[src/rtl/audio_out_if.sv]
// Sample/control/output bundle between the sound generator, the output stage and the pin.
interface audio_out_if;
    logic       sample_ena;
    logic [3:0] sample;
    logic       enable;
    logic       pdm_out;
    logic [7:0] level;
    logic       muted;

    modport master (output sample_ena, sample, enable, input pdm_out, level, muted);
    modport slave  (input sample_ena, sample, enable, output pdm_out, level, muted);
endinterface

[src/rtl/audio_out_stage.sv]
// Sample latch, faded master volume and first-order sigma-delta PDM output.
module audio_out_stage #(
    parameter int FADE_STEP_SAMPLES = 64
) (
    input  logic        clock,
    input  logic        reset,
    audio_out_if.slave  bus
);
    localparam int FW = $clog2(FADE_STEP_SAMPLES);
    localparam logic [FW-1:0] STEP_LAST = FW'(FADE_STEP_SAMPLES - 1);

    typedef enum logic [1:0] {MUTED, FADE_IN, PLAY, FADE_OUT} state_t;

    state_t        state;
    logic [3:0]    cur;
    logic [3:0]    vol;
    logic [FW-1:0] fc;
    logic [7:0]    acc;
    logic [7:0]    level;
    logic          pdm;
    logic          muted;
    logic          step;
    logic [8:0]    sum;

    assign step = bus.sample_ena && (fc == STEP_LAST);
    assign sum  = {1'b0, acc} + {1'b0, level};

    assign bus.level   = level;
    assign bus.pdm_out = pdm;
    assign bus.muted   = muted;

    always_ff @(posedge clock) begin
        if (reset) begin
            state <= MUTED;
            cur   <= 4'd0;
            vol   <= 4'd0;
            fc    <= '0;
            acc   <= 8'd0;
            level <= 8'd0;
            pdm   <= 1'b0;
            muted <= 1'b1;
        end else begin
            if (bus.sample_ena)
                cur <= bus.sample;
            level <= {4'd0, cur} * {4'd0, vol};
            acc   <= sum[7:0];
            pdm   <= sum[8];

            // An enable reversal wins over a coincident step: direction flips, vol holds.
            case (state)
                MUTED: begin
                    if (bus.enable) begin
                        state <= FADE_IN;
                        muted <= 1'b0;
                        fc    <= '0;
                    end
                end
                FADE_IN: begin
                    if (!bus.enable) begin
                        state <= FADE_OUT;
                        fc    <= '0;
                    end else if (step) begin
                        fc <= '0;
                        if (vol >= 4'd14) begin
                            vol   <= 4'd15;
                            state <= PLAY;
                        end else begin
                            vol <= vol + 4'd1;
                        end
                    end else if (bus.sample_ena) begin
                        fc <= fc + 1'b1;
                    end
                end
                PLAY: begin
                    if (!bus.enable) begin
                        state <= FADE_OUT;
                        fc    <= '0;
                    end
                end
                FADE_OUT: begin
                    if (bus.enable) begin
                        state <= FADE_IN;
                        fc    <= '0;
                    end else if (step) begin
                        fc <= '0;
                        if (vol <= 4'd1) begin
                            vol   <= 4'd0;
                            state <= MUTED;
                            muted <= 1'b1;
                        end else begin
                            vol <= vol - 4'd1;
                        end
                    end else if (bus.sample_ena) begin
                        fc <= fc + 1'b1;
                    end
                end
                default: begin
                    state <= MUTED;
                    muted <= 1'b1;
                end
            endcase
        end
    end
endmodule

[src/flat_wrapper.sv]
// flat-port wrapper written by rule: the top's interface ports become plain ports
module audio_out_stage_flat 
#(
    parameter int FADE_STEP_SAMPLES = 64
)
  (clock, reset, bus_sample_ena, bus_sample, bus_enable, bus_pdm_out, bus_level, bus_muted);
  audio_out_if bus_i ();
  input  logic clock;
  input  logic reset;
  input wire logic [$bits(bus_i.sample_ena)-1:0] bus_sample_ena;
  input wire logic [$bits(bus_i.sample)-1:0] bus_sample;
  input wire logic [$bits(bus_i.enable)-1:0] bus_enable;
  output wire logic [$bits(bus_i.pdm_out)-1:0] bus_pdm_out;
  output wire logic [$bits(bus_i.level)-1:0] bus_level;
  output wire logic [$bits(bus_i.muted)-1:0] bus_muted;
  assign bus_i.sample_ena = bus_sample_ena;
  assign bus_i.sample = bus_sample;
  assign bus_i.enable = bus_enable;
  assign bus_pdm_out = bus_i.pdm_out;
  assign bus_level = bus_i.level;
  assign bus_muted = bus_i.muted;
  audio_out_stage #(.FADE_STEP_SAMPLES(FADE_STEP_SAMPLES)) u_core (.clock(clock), .reset(reset), .bus(bus_i));
endmodule
[config.mk]
export PLATFORM = ihp-sg13g2
export DESIGN_NAME = audio_out_stage_flat
export DESIGN_NICKNAME = d
export VERILOG_FILES = /design/src/rtl/audio_out_if.sv /design/src/rtl/audio_out_stage.sv /design/src/flat_wrapper.sv
export SDC_FILE = /design/constraint.sdc
export NUM_CORES = 1
export LEC_CHECK = 0
export BUFFER_PORTS_ARGS = -buffer_cell sg13g2_buf_4
export CORE_UTILIZATION = 55
export CTS_CLUSTER_SIZE = 6
export DETAILED_ROUTE_END_ITERATION = 6
export PLACE_DENSITY = 0.78
export SYNTH_ARGS = -nofsm -noshare
export SYNTH_HDL_FRONTEND = slang
export SYNTH_SLANG_ARGS = --single-unit
export TNS_END_PERCENT = 30
[constraint.sdc]
create_clock -name clock -period 1.32 [get_ports clock]
set_input_delay 0.132 -clock clock [delete_from_list [all_inputs] [get_ports clock]]
set_output_delay 0.132 -clock clock [all_outputs]
set_load 0.03 [all_outputs]
==> impl_results.md, run 1 <==
* Status: complete, but fails checks
* Failing checks: negative setup slack
* GRT Total Usage at 0.0733
* H-tree Lvls at 3
* Setup crit end kind: flip-flop
* Fmax at 728 MHz
* 1st-iter DRT viols at ~160
* Final setup skew at 5.59 ps
* I/O pin cnt at 18
* Actual slew at the worst max-slew pin at between 200 and 250 ps
* Fill cells at 403
* Avg Inst Size Synth at 14.1 sq um
* P&R area growth vs syn at 21.3%
* Initial Util at 0.573
* Worst slew margin at 0.919
* Most frequent cell on the critical path: xor2_1
* Number of synthesized register bits at 34
* Synth area leader: dfrbpq_1
* Crit path arrival time at around 1500 ps
* Pins Over Slew Limit at 0
* Worst Path Required at 1430 ps
* Commonest cells post-synth: dfrbpq_1, nand2_1, nor2_1
* Max-fanout violation count at 0
* Crit Path Max Fanout at 8
* TritonRoute pass-1 iters at 6
* Initial antenna violation count at 0
* Post-synthesis sequential area ratio at 0.373
* Most common cell in the netlist: dfrbpq_1
* Fin crit share at 1.04
* Tapcells at 0
* Gate Count Post-Synth at 318
* Hold Crit Class: input pin to flip-flop
* Fin crit period at 1370 ps
* CTS buffer count at 9
* Slowest CP cell: dfrbpq_2
* Endpoints failing setup at 2
* Cell Chain, Critical Path: buf_4 > nand2_1 > xor2_1 > xor2_1 > a221oi_1 > a21o_1 > nor2_1 > mux2_1
* Pwr per Cell Area at between 300 and 400 nW/um^2
* CTS sink count at 34
* Largest net degree at the start of global routing at 9
* Top delay family on crit path: XOR/XNOR gates
* DRC at 0
* Die X at roughly 130 um
* Final hold violation count at 0
* First-pass GRT wire length at between 10,000 and 15,000 um
* Setup crit start kind: flip-flop
* Crit-path max cell delay at 230 ps
* Total of max-cap violations at 0
* Std-Cell Rows at 23
* Ant diodes at 0
* Most used DFF post-synth: dfrbpq_1
* Share of layout cells above drive strength 1 at 0.146
* I/O Buffers at 17
* P_leak at 174 nW
* Total Nets Final at around 410
* Reg clk slew, reported paths at 40 ps
* Root Buffer: buf_4
* Vias in the first global route at approximately 2,300
* Die ar. at 15,700 sq um
* Finished Core Util at 0.694
* Final Power at 2.13 mW
* Worst setup margin at -53.5 ps
* Gpl congestion at 0.468
* Distinct cells, synth at 32
* CP Buf/Inv Count at 1
* Class of the most critical setup path: flip-flop to flip-flop
* GR Overflow Total at 0
* Post-DR vias/cell at 5.81
* Post-DR wirelength/cell at 19.3 um
* Yosys warnings at 1
* Antenna Nets Post-Route at 0
* Die Height at between 100 and 150 um
* Netlist Area Pre-Place at 4470 sq um
* Top cell type's share of synthesized area at 0.373
* CTS tree: done
* Largest cells by area after synthesis: dfrbpq_1, xnor2_1, nand2_1
* Max Root-Sink Buffers at 2
* Routed wire length at 7910 um
* DP HPWL at between 6000 and 7000 um
* RSZ-0062 raised after global routing: true
* Core ar. at 7800 sq um
* IR drop worst, VDD at 0.00379 V
* DR vias at approximately 2,400
* Worst skew pair latency at 230 ps
* Worst hold slack at 60.1 ps
metrics by stage:
stage               cell area [sq um]  std cells  worst slack, ps  setup TNS (ps)
finish                           5420        410            -53.5           -73.6
global route                     5420        410             -105            -320
CTS                              5310        407            0.607               0
detailed placement               5140        392            -13.4           -13.4
global placement                 5140        392             13.6               0
floorplan                        4710        351             44.8               0
cell usage in the layout (no fill, tap or decap), types with 5 or more instances in the layout:
master / count
buf_2: 7
or3_1: 6
a221oi_1: 6
xnor2_1: 17
inv_1: 19
nand2_1: 33
nor2_1: 29
dfrbpq_1: 24
nor2b_1: 7
buf_1: 30
a21o_1: 10
a22oi_1: 13
tiehi: 34
dfrbpq_2: 10
a21oi_1: 23
and2_1: 14
xor2_1: 8
nor3_1: 12
buf_4: 29
o21ai_1: 23
nand2b_1: 6
or2_1: 5
nand3_1: 13
where the power goes:
part | internal, mW | total [mW] | switching [mW]
clock network | 0.263 | 0.520 | 0.257
registers | 1.42 | 1.44 | 0.0170
logic | 0.0674 | 0.170 | 0.103
total | 1.75 | 2.13 | 0.377
cell type report:
cell class | count | area (sq um) | area share
Inverter | 13 | 70.8 | 0.0131
Sequential cell | 34 | 1680 | 0.311
Tie cell | 34 | 247 | 0.0455
Multi-Input combinational cell | 253 | 2590 | 0.478
Timing Repair Buffer | 61 | 666 | 0.123
Clock buffer | 9 | 131 | 0.0241
Clock inverter | 6 | 32.7 | 0.00603
worst register-to-register path, stage by stage, from the launching register on:
cell      delay, ps
dfrbpq_2        230
buf_4           130
nand2_1          60
xor2_1          140
xor2_1          180
a221oi_1        130
a21o_1          150
nor2_1           80
mux2_1          160
sequential cells by signal, indices dropped and copies added (netlist names):
register	cells
u_core.acc	8
u_core.bus.level	8
u_core.fc	6
u_core.cur	4
u_core.vol	4
u_core.state	2
u_core.bus.muted	1
u_core.bus.pdm_out	1
logic make-up after synthesis:
family / after synthesis / share of synthesized area
other: 1 / 0.00162
buffers and inverters: 30 / 0.0564
flip-flops: 34 / 0.373
multiplexers: 4 / 0.0162
AND/OR/NAND/NOR: 149 / 0.299
AO/OA/AOI/OAI: 75 / 0.173
XOR/XNOR: 25 / 0.0812
per-layer routing:
layer   GRT usage  routed length [um]  up-vias
Metal5          0                  10        -
Metal4          0                 503        2
Metal3     0.0899                2750       91
Metal2      0.221                4650     1011
Metal1          -                   -     1280
final timing paths:
path,startpoint,endpoint,slack (ps),depth (start not counted)
worst max-delay path,u_core.vol[1],u_core.bus.level[6],-50,8
worst min-delay path,reset,u_core.bus.level[5],60,2
worst max register to register,u_core.vol[1],u_core.bus.level[6],-50,8
worst min register to register,u_core.fc[4],u_core.fc[4],310,2
repair_timing:
action	4_1_cts	5_1_grt
pin swaps	1	9
gates resized for setup	5	18
setup buffers	0	3
hold buffers	0	0
endpoints found under the setup margin	2	12
Power figures use the tool's default switching activity.
==> run 2, diff against run 1 <==
clock period = 1.2 ns   (was 1.32 ns; I/O delays follow)
==> impl_results.md, run 2 (synthesized netlist as in run 1, its figures left out) <==
* Slowest CP cell: dfrbpq_2
* Post-DR vias/cell at 5.65 (-2.8%)
* Tapcells at 0 (unchanged)
* DP HPWL at 6350 um (+4.4%)
* P&R area growth vs syn at 33.3%
* Root Buffer: buf_4
* Setup crit end kind: flip-flop
* Hold Crit Class: input pin to flip-flop
* Share of layout cells above drive strength 1 at 0.165 (+0.0182)
* Setup TNS at -668 ps (-594 ps)
* TritonRoute pass-1 iters at 4 (-2)
* Reg clk slew, reported paths at 50 ps (about the same)
* Setup crit start kind: flip-flop
* Final Power at 2.36 mW (+11%)
* Post-route cell area at 5960 sq um (+9.9%)
* Endpoints failing setup at 7 (+5)
* Crit Path Max Fanout at 5 (-3)
* Total Nets Final at 477 (+15%)
* Die ar. at 15,700 sq um (unchanged)
* Worst skew pair latency at 230 ps (about the same)
* Crit-path max cell delay at 220 ps (about the same)
* Initial Util at 0.573 (unchanged)
* Final hold violation count at 0 (unchanged)
* Fin crit period at 1350 ps (-18.9 ps)
* Crit path arrival time at 1450 ps (-30 ps)
* DRC at 0 (unchanged)
* CTS buffer count at 9 (unchanged)
* DR vias at 2,678 (+12%)
* Initial antenna violation count at 0 (unchanged)
* Pins Over Slew Limit at 0 (unchanged)
* Largest regs: u_core.acc: 8 flops, u_core.bus.level: 8 flops, u_core.fc: 6 flops
* 1st-iter DRT viols at 190 (+17%)
* Class of the most critical setup path: flip-flop to flip-flop
* Most frequent cell on the critical path: buf_1
* Max Root-Sink Buffers at 2 (unchanged)
* IR drop worst, VDD at 0.00644 V (+70%)
* Total of max-cap violations at 0 (unchanged)
* Fmax at 738 MHz (+1.4%)
* Cell Chain, Critical Path: buf_1 > and2_2 > buf_1 > nand4_1 > o21ai_1 > buf_1 > a221oi_1 > mux2_1 > or3_1 > a21oi_1
* Commonest non-fill, non-tap cell in the layout: buf_1
* GR Overflow Total at 0 (unchanged)
* Top delay family on crit path: simple AND/OR/NAND/NOR gates
* Pwr per Cell Area at 396 nW/um^2 (+1.0%)
* Std-Cell Rows at 23 (unchanged)
* Actual slew at the worst max-slew pin at 196 ps (-6.44 ps)
* FF-to-FF setup slack at -150 ps (-100 ps)
* GRT Total Usage at 0.0771 (+0.00380)
* CP Buf/Inv Count at 3 (+2)
* P_leak at 154 nW (-12%)
* Worst hold slack at 42.6 ps (-17.5 ps)
* Post-DR wirelength/cell at 18.7 um (-3.1%)
* CTS sink count at 34 (unchanged)
* H-tree Lvls at 3 (unchanged)
* Worst setup margin at -155 ps (-101 ps)
* Vias in the first global route at 2,501 (+9.6%)
* Die Height at 125 um (unchanged)
* Final setup skew at 13.0 ps (+7.41 ps)
* Placed inst area at 5420 sq um (+5.5%)
* I/O pin cnt at 18 (unchanged)
* Status: complete, but fails checks
* Antenna Nets Post-Route at 0 (unchanged)
* Failing checks: negative setup slack
* Largest net degree at the start of global routing at 9 (unchanged)
* Gpl congestion at 0.475 (+1.5%)
* RSZ-0062 raised after global routing: true
* Routed wire length at 8870 um (+12%)
* Max-fanout violation count at 0 (unchanged)
* Finished Core Util at 0.763 (+0.0688)
* Most frequent cells in the layout: buf_1, tiehi, nand2_1
* Worst slew margin at 0.922 (+0.00257)
* Worst Path Required at 1300 ps (-130 ps)
* Fin crit share at 1.13 (+0.0883)
* Die X at 125 um (unchanged)
* CTS tree: done
* First-pass GRT wire length at 13,900 um (+6.7%)
* Ant diodes at 0 (unchanged)
* I/O Buffers at 17 (unchanged)
* Core ar. at 7800 sq um (unchanged)
-- run 2: cell count changes in the layout (fill, tap and decap cells not counted), sizes merged --
cell  delta
buf     +64
-- run 2: layer usage --
metal,vias up,routed length [um],GRT usage
Metal5,-,0,0
Metal4,0,692,0.00365
Metal3,110,3090,0.103
Metal2,1155,5090,0.217
Metal1,1413,-,-
-- run 2: path summary, 6_finish.rpt --
kind | cells past startpoint | end | from
max reg2reg | 10 | u_core.bus.level[5] | u_core.vol[2]
min reg2reg | 2 | u_core.fc[4] | u_core.fc[4]
min | 2 | u_core.cur[3] | reset
max | 10 | u_core.bus.level[5] | u_core.vol[2]
-- run 2: worst register-to-register path, delay by kind of cell, from the launching register on --
family	cells	stage delay, ps
simple gates	3	380
mux	1	150
flops	1	220
buf+inv	3	290
compound gates	3	190
-- run 2: final cells by class --
type / count / area (sq um)
multi-input combinational: 253 / 2640
fill: 345 / 1850
sequential: 34 / 1690
timing repair buffer: 124 / 1140
tie: 34 / 247
clock buffer: 10 / 138
inverter: 13 / 70.8
clock inverter: 6 / 32.7
-- run 2: power breakdown --
part	switching [mW]	internal (mW)	total, mW
registers	0.0210	1.56	1.58
logic	0.116	0.0834	0.199
clock network	0.281	0.299	0.580
total	0.418	1.94	2.36
-- run 2: timing repair --
item | CTS | global route
resized for setup | 16 | 22
hold buffers | 0 | 0
setup buffers | 8 | 18
endpoints found under the setup margin | 10 | 14
endpoints found under the hold margin | 0 | 0
pin swaps | 19 | 20
-- run 2: metrics by stage --
| stage | std cells | setup slack [ps] |
|---|---|---|
| global route | 474 | -241 |
| global placement | 433 | -107 |
| CTS | 457 | -97.9 |
| detailed placement | 433 | -148 |
| floorplan | 351 | -21.3 |
| finish | 474 | -155 |
==> run 3, diff against run 2 <==
CELL_PAD_IN_SITES_DETAIL_PLACEMENT = 1   (was unset)
CELL_PAD_IN_SITES_GLOBAL_PLACEMENT = 2   (was unset)
CORE_UTILIZATION = 36   (was 55)
CTS_BUF_LIST = sg13g2_buf_16   (was unset)
PLACE_DENSITY = unset   (was 0.78)
PLACE_DENSITY_LB_ADDON = 0.1   (was unset)
==> impl_results.md, run 3 (synthesized netlist as in run 1, its figures left out) <==
* Status: complete, but fails checks
* Failing checks: negative setup slack
* Pre-CTS WS at -141 ps (+7.52 ps)
* Post-route cell area at 6260 sq um (+5.0%)
* Fmax at 757 MHz (+2.6%)
* P_leak at 357 nW (+130%)
* Most frequent cells in the layout: buf_1, tiehi, nand2_1
* CTS Hold Buffers Added at 0 (unchanged)
* Die ar. at 21,400 sq um (+37%)
* Final Power at 3.32 mW (+41%)
* Max-fanout violation count at 0 (unchanged)
* Finished Core Util at 0.515 (-0.249)
* Initial antenna violation count at 0 (unchanged)
* DR WL Metal3 at 3620 um (+17%)
* H-tree Lvls at 3 (unchanged)
* Worst slew margin at 0.919 (-0.00296)
* Share of layout cells above drive strength 1 at 0.169 (+0.00490)
* Total of max-cap violations at 0 (unchanged)
* TritonRoute pass-1 iters at 4 (unchanged)
* R2r startpoint: u_core.cur[2]
* Pwr per Cell Area at 531 nW/um^2 (+34%)
* Ant diodes at 0 (unchanged)
* GRT Total Usage at 0.0653 (-0.0118)
* DP Cell Count at 439 (+1.4%)
* CTS tree: done
* Fin crit period at 1320 ps (-33.8 ps)
* P&R area growth vs syn at 40.0%
* CTS sink count at 34 (unchanged)
* Core ar. at 12,200 sq um (+56%)
* Setup crit end kind: flip-flop
* Std-Cell Rows at 29 (+26%)
* Gpl congestion at 0.466 (-1.8%)
* Hold Crit Class: input pin to flip-flop
* Total Nets Final at 482 (+1.0%)
* Vias in the first global route at 2,685 (+7.4%)
* Hold path depth at 3 (+1)
* Fin crit share at 1.10 (-0.0281)
* Crit Path Max Fanout at 8 (+3)
* Die X at 146 um (+17%)
* First-pass GRT wire length at 16,200 um (+17%)
* Hold EP: u_core.cur[1]
* Setup crit start kind: flip-flop
* Cell Chain, Critical Path: buf_1 > nand3b_1 > a21oi_1 > nor3_2 > nor3_2 > mux2_1 > or3_1 > a21oi_1
* I/O pin cnt at 18 (unchanged)
* DRC at 0 (unchanged)
* Metal2 WL at 6110 um (+20%)
* Class of the most critical setup path: flip-flop to flip-flop
* RSZ-0062 raised after global routing: true
* Die Height at 146 um (+17%)
* Uppermost layer routed: Metal4
* Worst Reg-to-Reg Cells at 8 (-2)
* Slowest CP cell: dfrbpq_2
* Actual slew at the worst max-slew pin at 204 ps (+7.42 ps)
* Worst hold slack at 137 ps (+94.7 ps)
* Routed wire length at 10,100 um (+14%)
* Min-delay src: bus_sample[1]
* Placed inst area at 5500 sq um (+1.5%)
* Pins Over Slew Limit at 0 (unchanged)
* Worst skew pair latency at 160 ps (-70 ps)
* Crit path arrival time at 1360 ps (-90 ps)
* Post-DR vias/cell at 5.55 (-1.8%)
* Largest regs: u_core.acc: 8 flops, u_core.bus.level: 8 flops, u_core.fc: 6 flops
* Setup TNS at -590 ps (+77.9 ps)
* Reg clk slew, reported paths at 20 ps (-30 ps)
* Endpoints failing setup at 10 (+3)
* FF-to-FF setup slack at -120 ps (+30 ps)
* Commonest non-fill, non-tap cell in the layout: buf_1
* Routed Metal4 length at 382 um (-45%)
* DR vias at 2,652 (-0.97%)
* Crit-path max cell delay at 230 ps (about the same)
* Max Root-Sink Buffers at 2 (unchanged)
* Worst Path Required at 1230 ps (-70 ps)
* Final setup skew at 2.98 ps (-10.0 ps)
* Initial Util at 0.368 (-0.205)
* CTS buffer count at 9 (unchanged)
* I/O Buffers at 17 (unchanged)
* Reg-to-reg endpoint: u_core.bus.level[5]
* DP HPWL at 7580 um (+19%)
* Final Non-Filler Cells at 478 (+0.84%)
* Post-DR wirelength/cell at 21.2 um (+13%)
* Largest net degree at the start of global routing at 9 (unchanged)
* Final hold violation count at 0 (unchanged)
* IR drop worst, VDD at 0.00890 V (+38%)
* Root Buffer: buf_16
* Antenna Nets Post-Route at 0 (unchanged)
* GR Overflow Total at 0 (unchanged)
* Tapcells at 0 (unchanged)
* 1st-iter DRT viols at 147 (-23%)
* Worst setup margin at -121 ps (+33.8 ps)
run 3: layer usage:
| layer | GRT usage | vias up |
|---|---|---|
| Metal5 | 0 | - |
| Metal4 | 0 | 0 |
| Metal3 | 0.0870 | 41 |
| Metal2 | 0.187 | 1190 |
| Metal1 | - | 1421 |
run 3: repair_timing:
action / in CTS / in global routing
pin swaps: 21 / 22
setup buffers: 8 / 16
setup endpoints to repair: 11 / 15
gates resized for setup: 17 / 13
run 3: critical path: cells and delay by family, from the launching register on:
kind,cells,cell delay (ps)
AOI/OAI and AO/OA,2,220
muxes,1,200
buffers and inverters,1,90
and+or+nand+nor,4,460
DFF,1,230
run 3: cell type report:
class,instances,area (sq um)
tie,34,247
clock buffer,9,408
clock inverter,6,32.7
inverter,13,70.8
timing repair buffer,129,1190
fill,874,5900
multi-input combinational,253,2630
sequential,34,1680
run 3: worst max path at each step:
stage                               end  depth (start not counted)  slack (ps)           startpoint
floorplan           u_core.bus.level[5]                          8         -20        u_core.cur[2]
global placement    u_core.bus.level[5]                          7         -90        u_core.vol[3]
detailed placement        u_core.acc[7]                          7        -140  u_core.bus.level[1]
CTS                 u_core.bus.level[5]                          8         -80        u_core.vol[1]
global route              u_core.acc[2]                         13        -220  u_core.bus.level[0]
finish              u_core.bus.level[5]                          8        -120        u_core.cur[2]
run 3: report_power, final:
group / internal, mW / switching, mW
Sequential: 1.57 / 0.0178
Combinational: 0.0871 / 0.123
Clock: 1.10 / 0.425
Total: 2.76 / 0.566
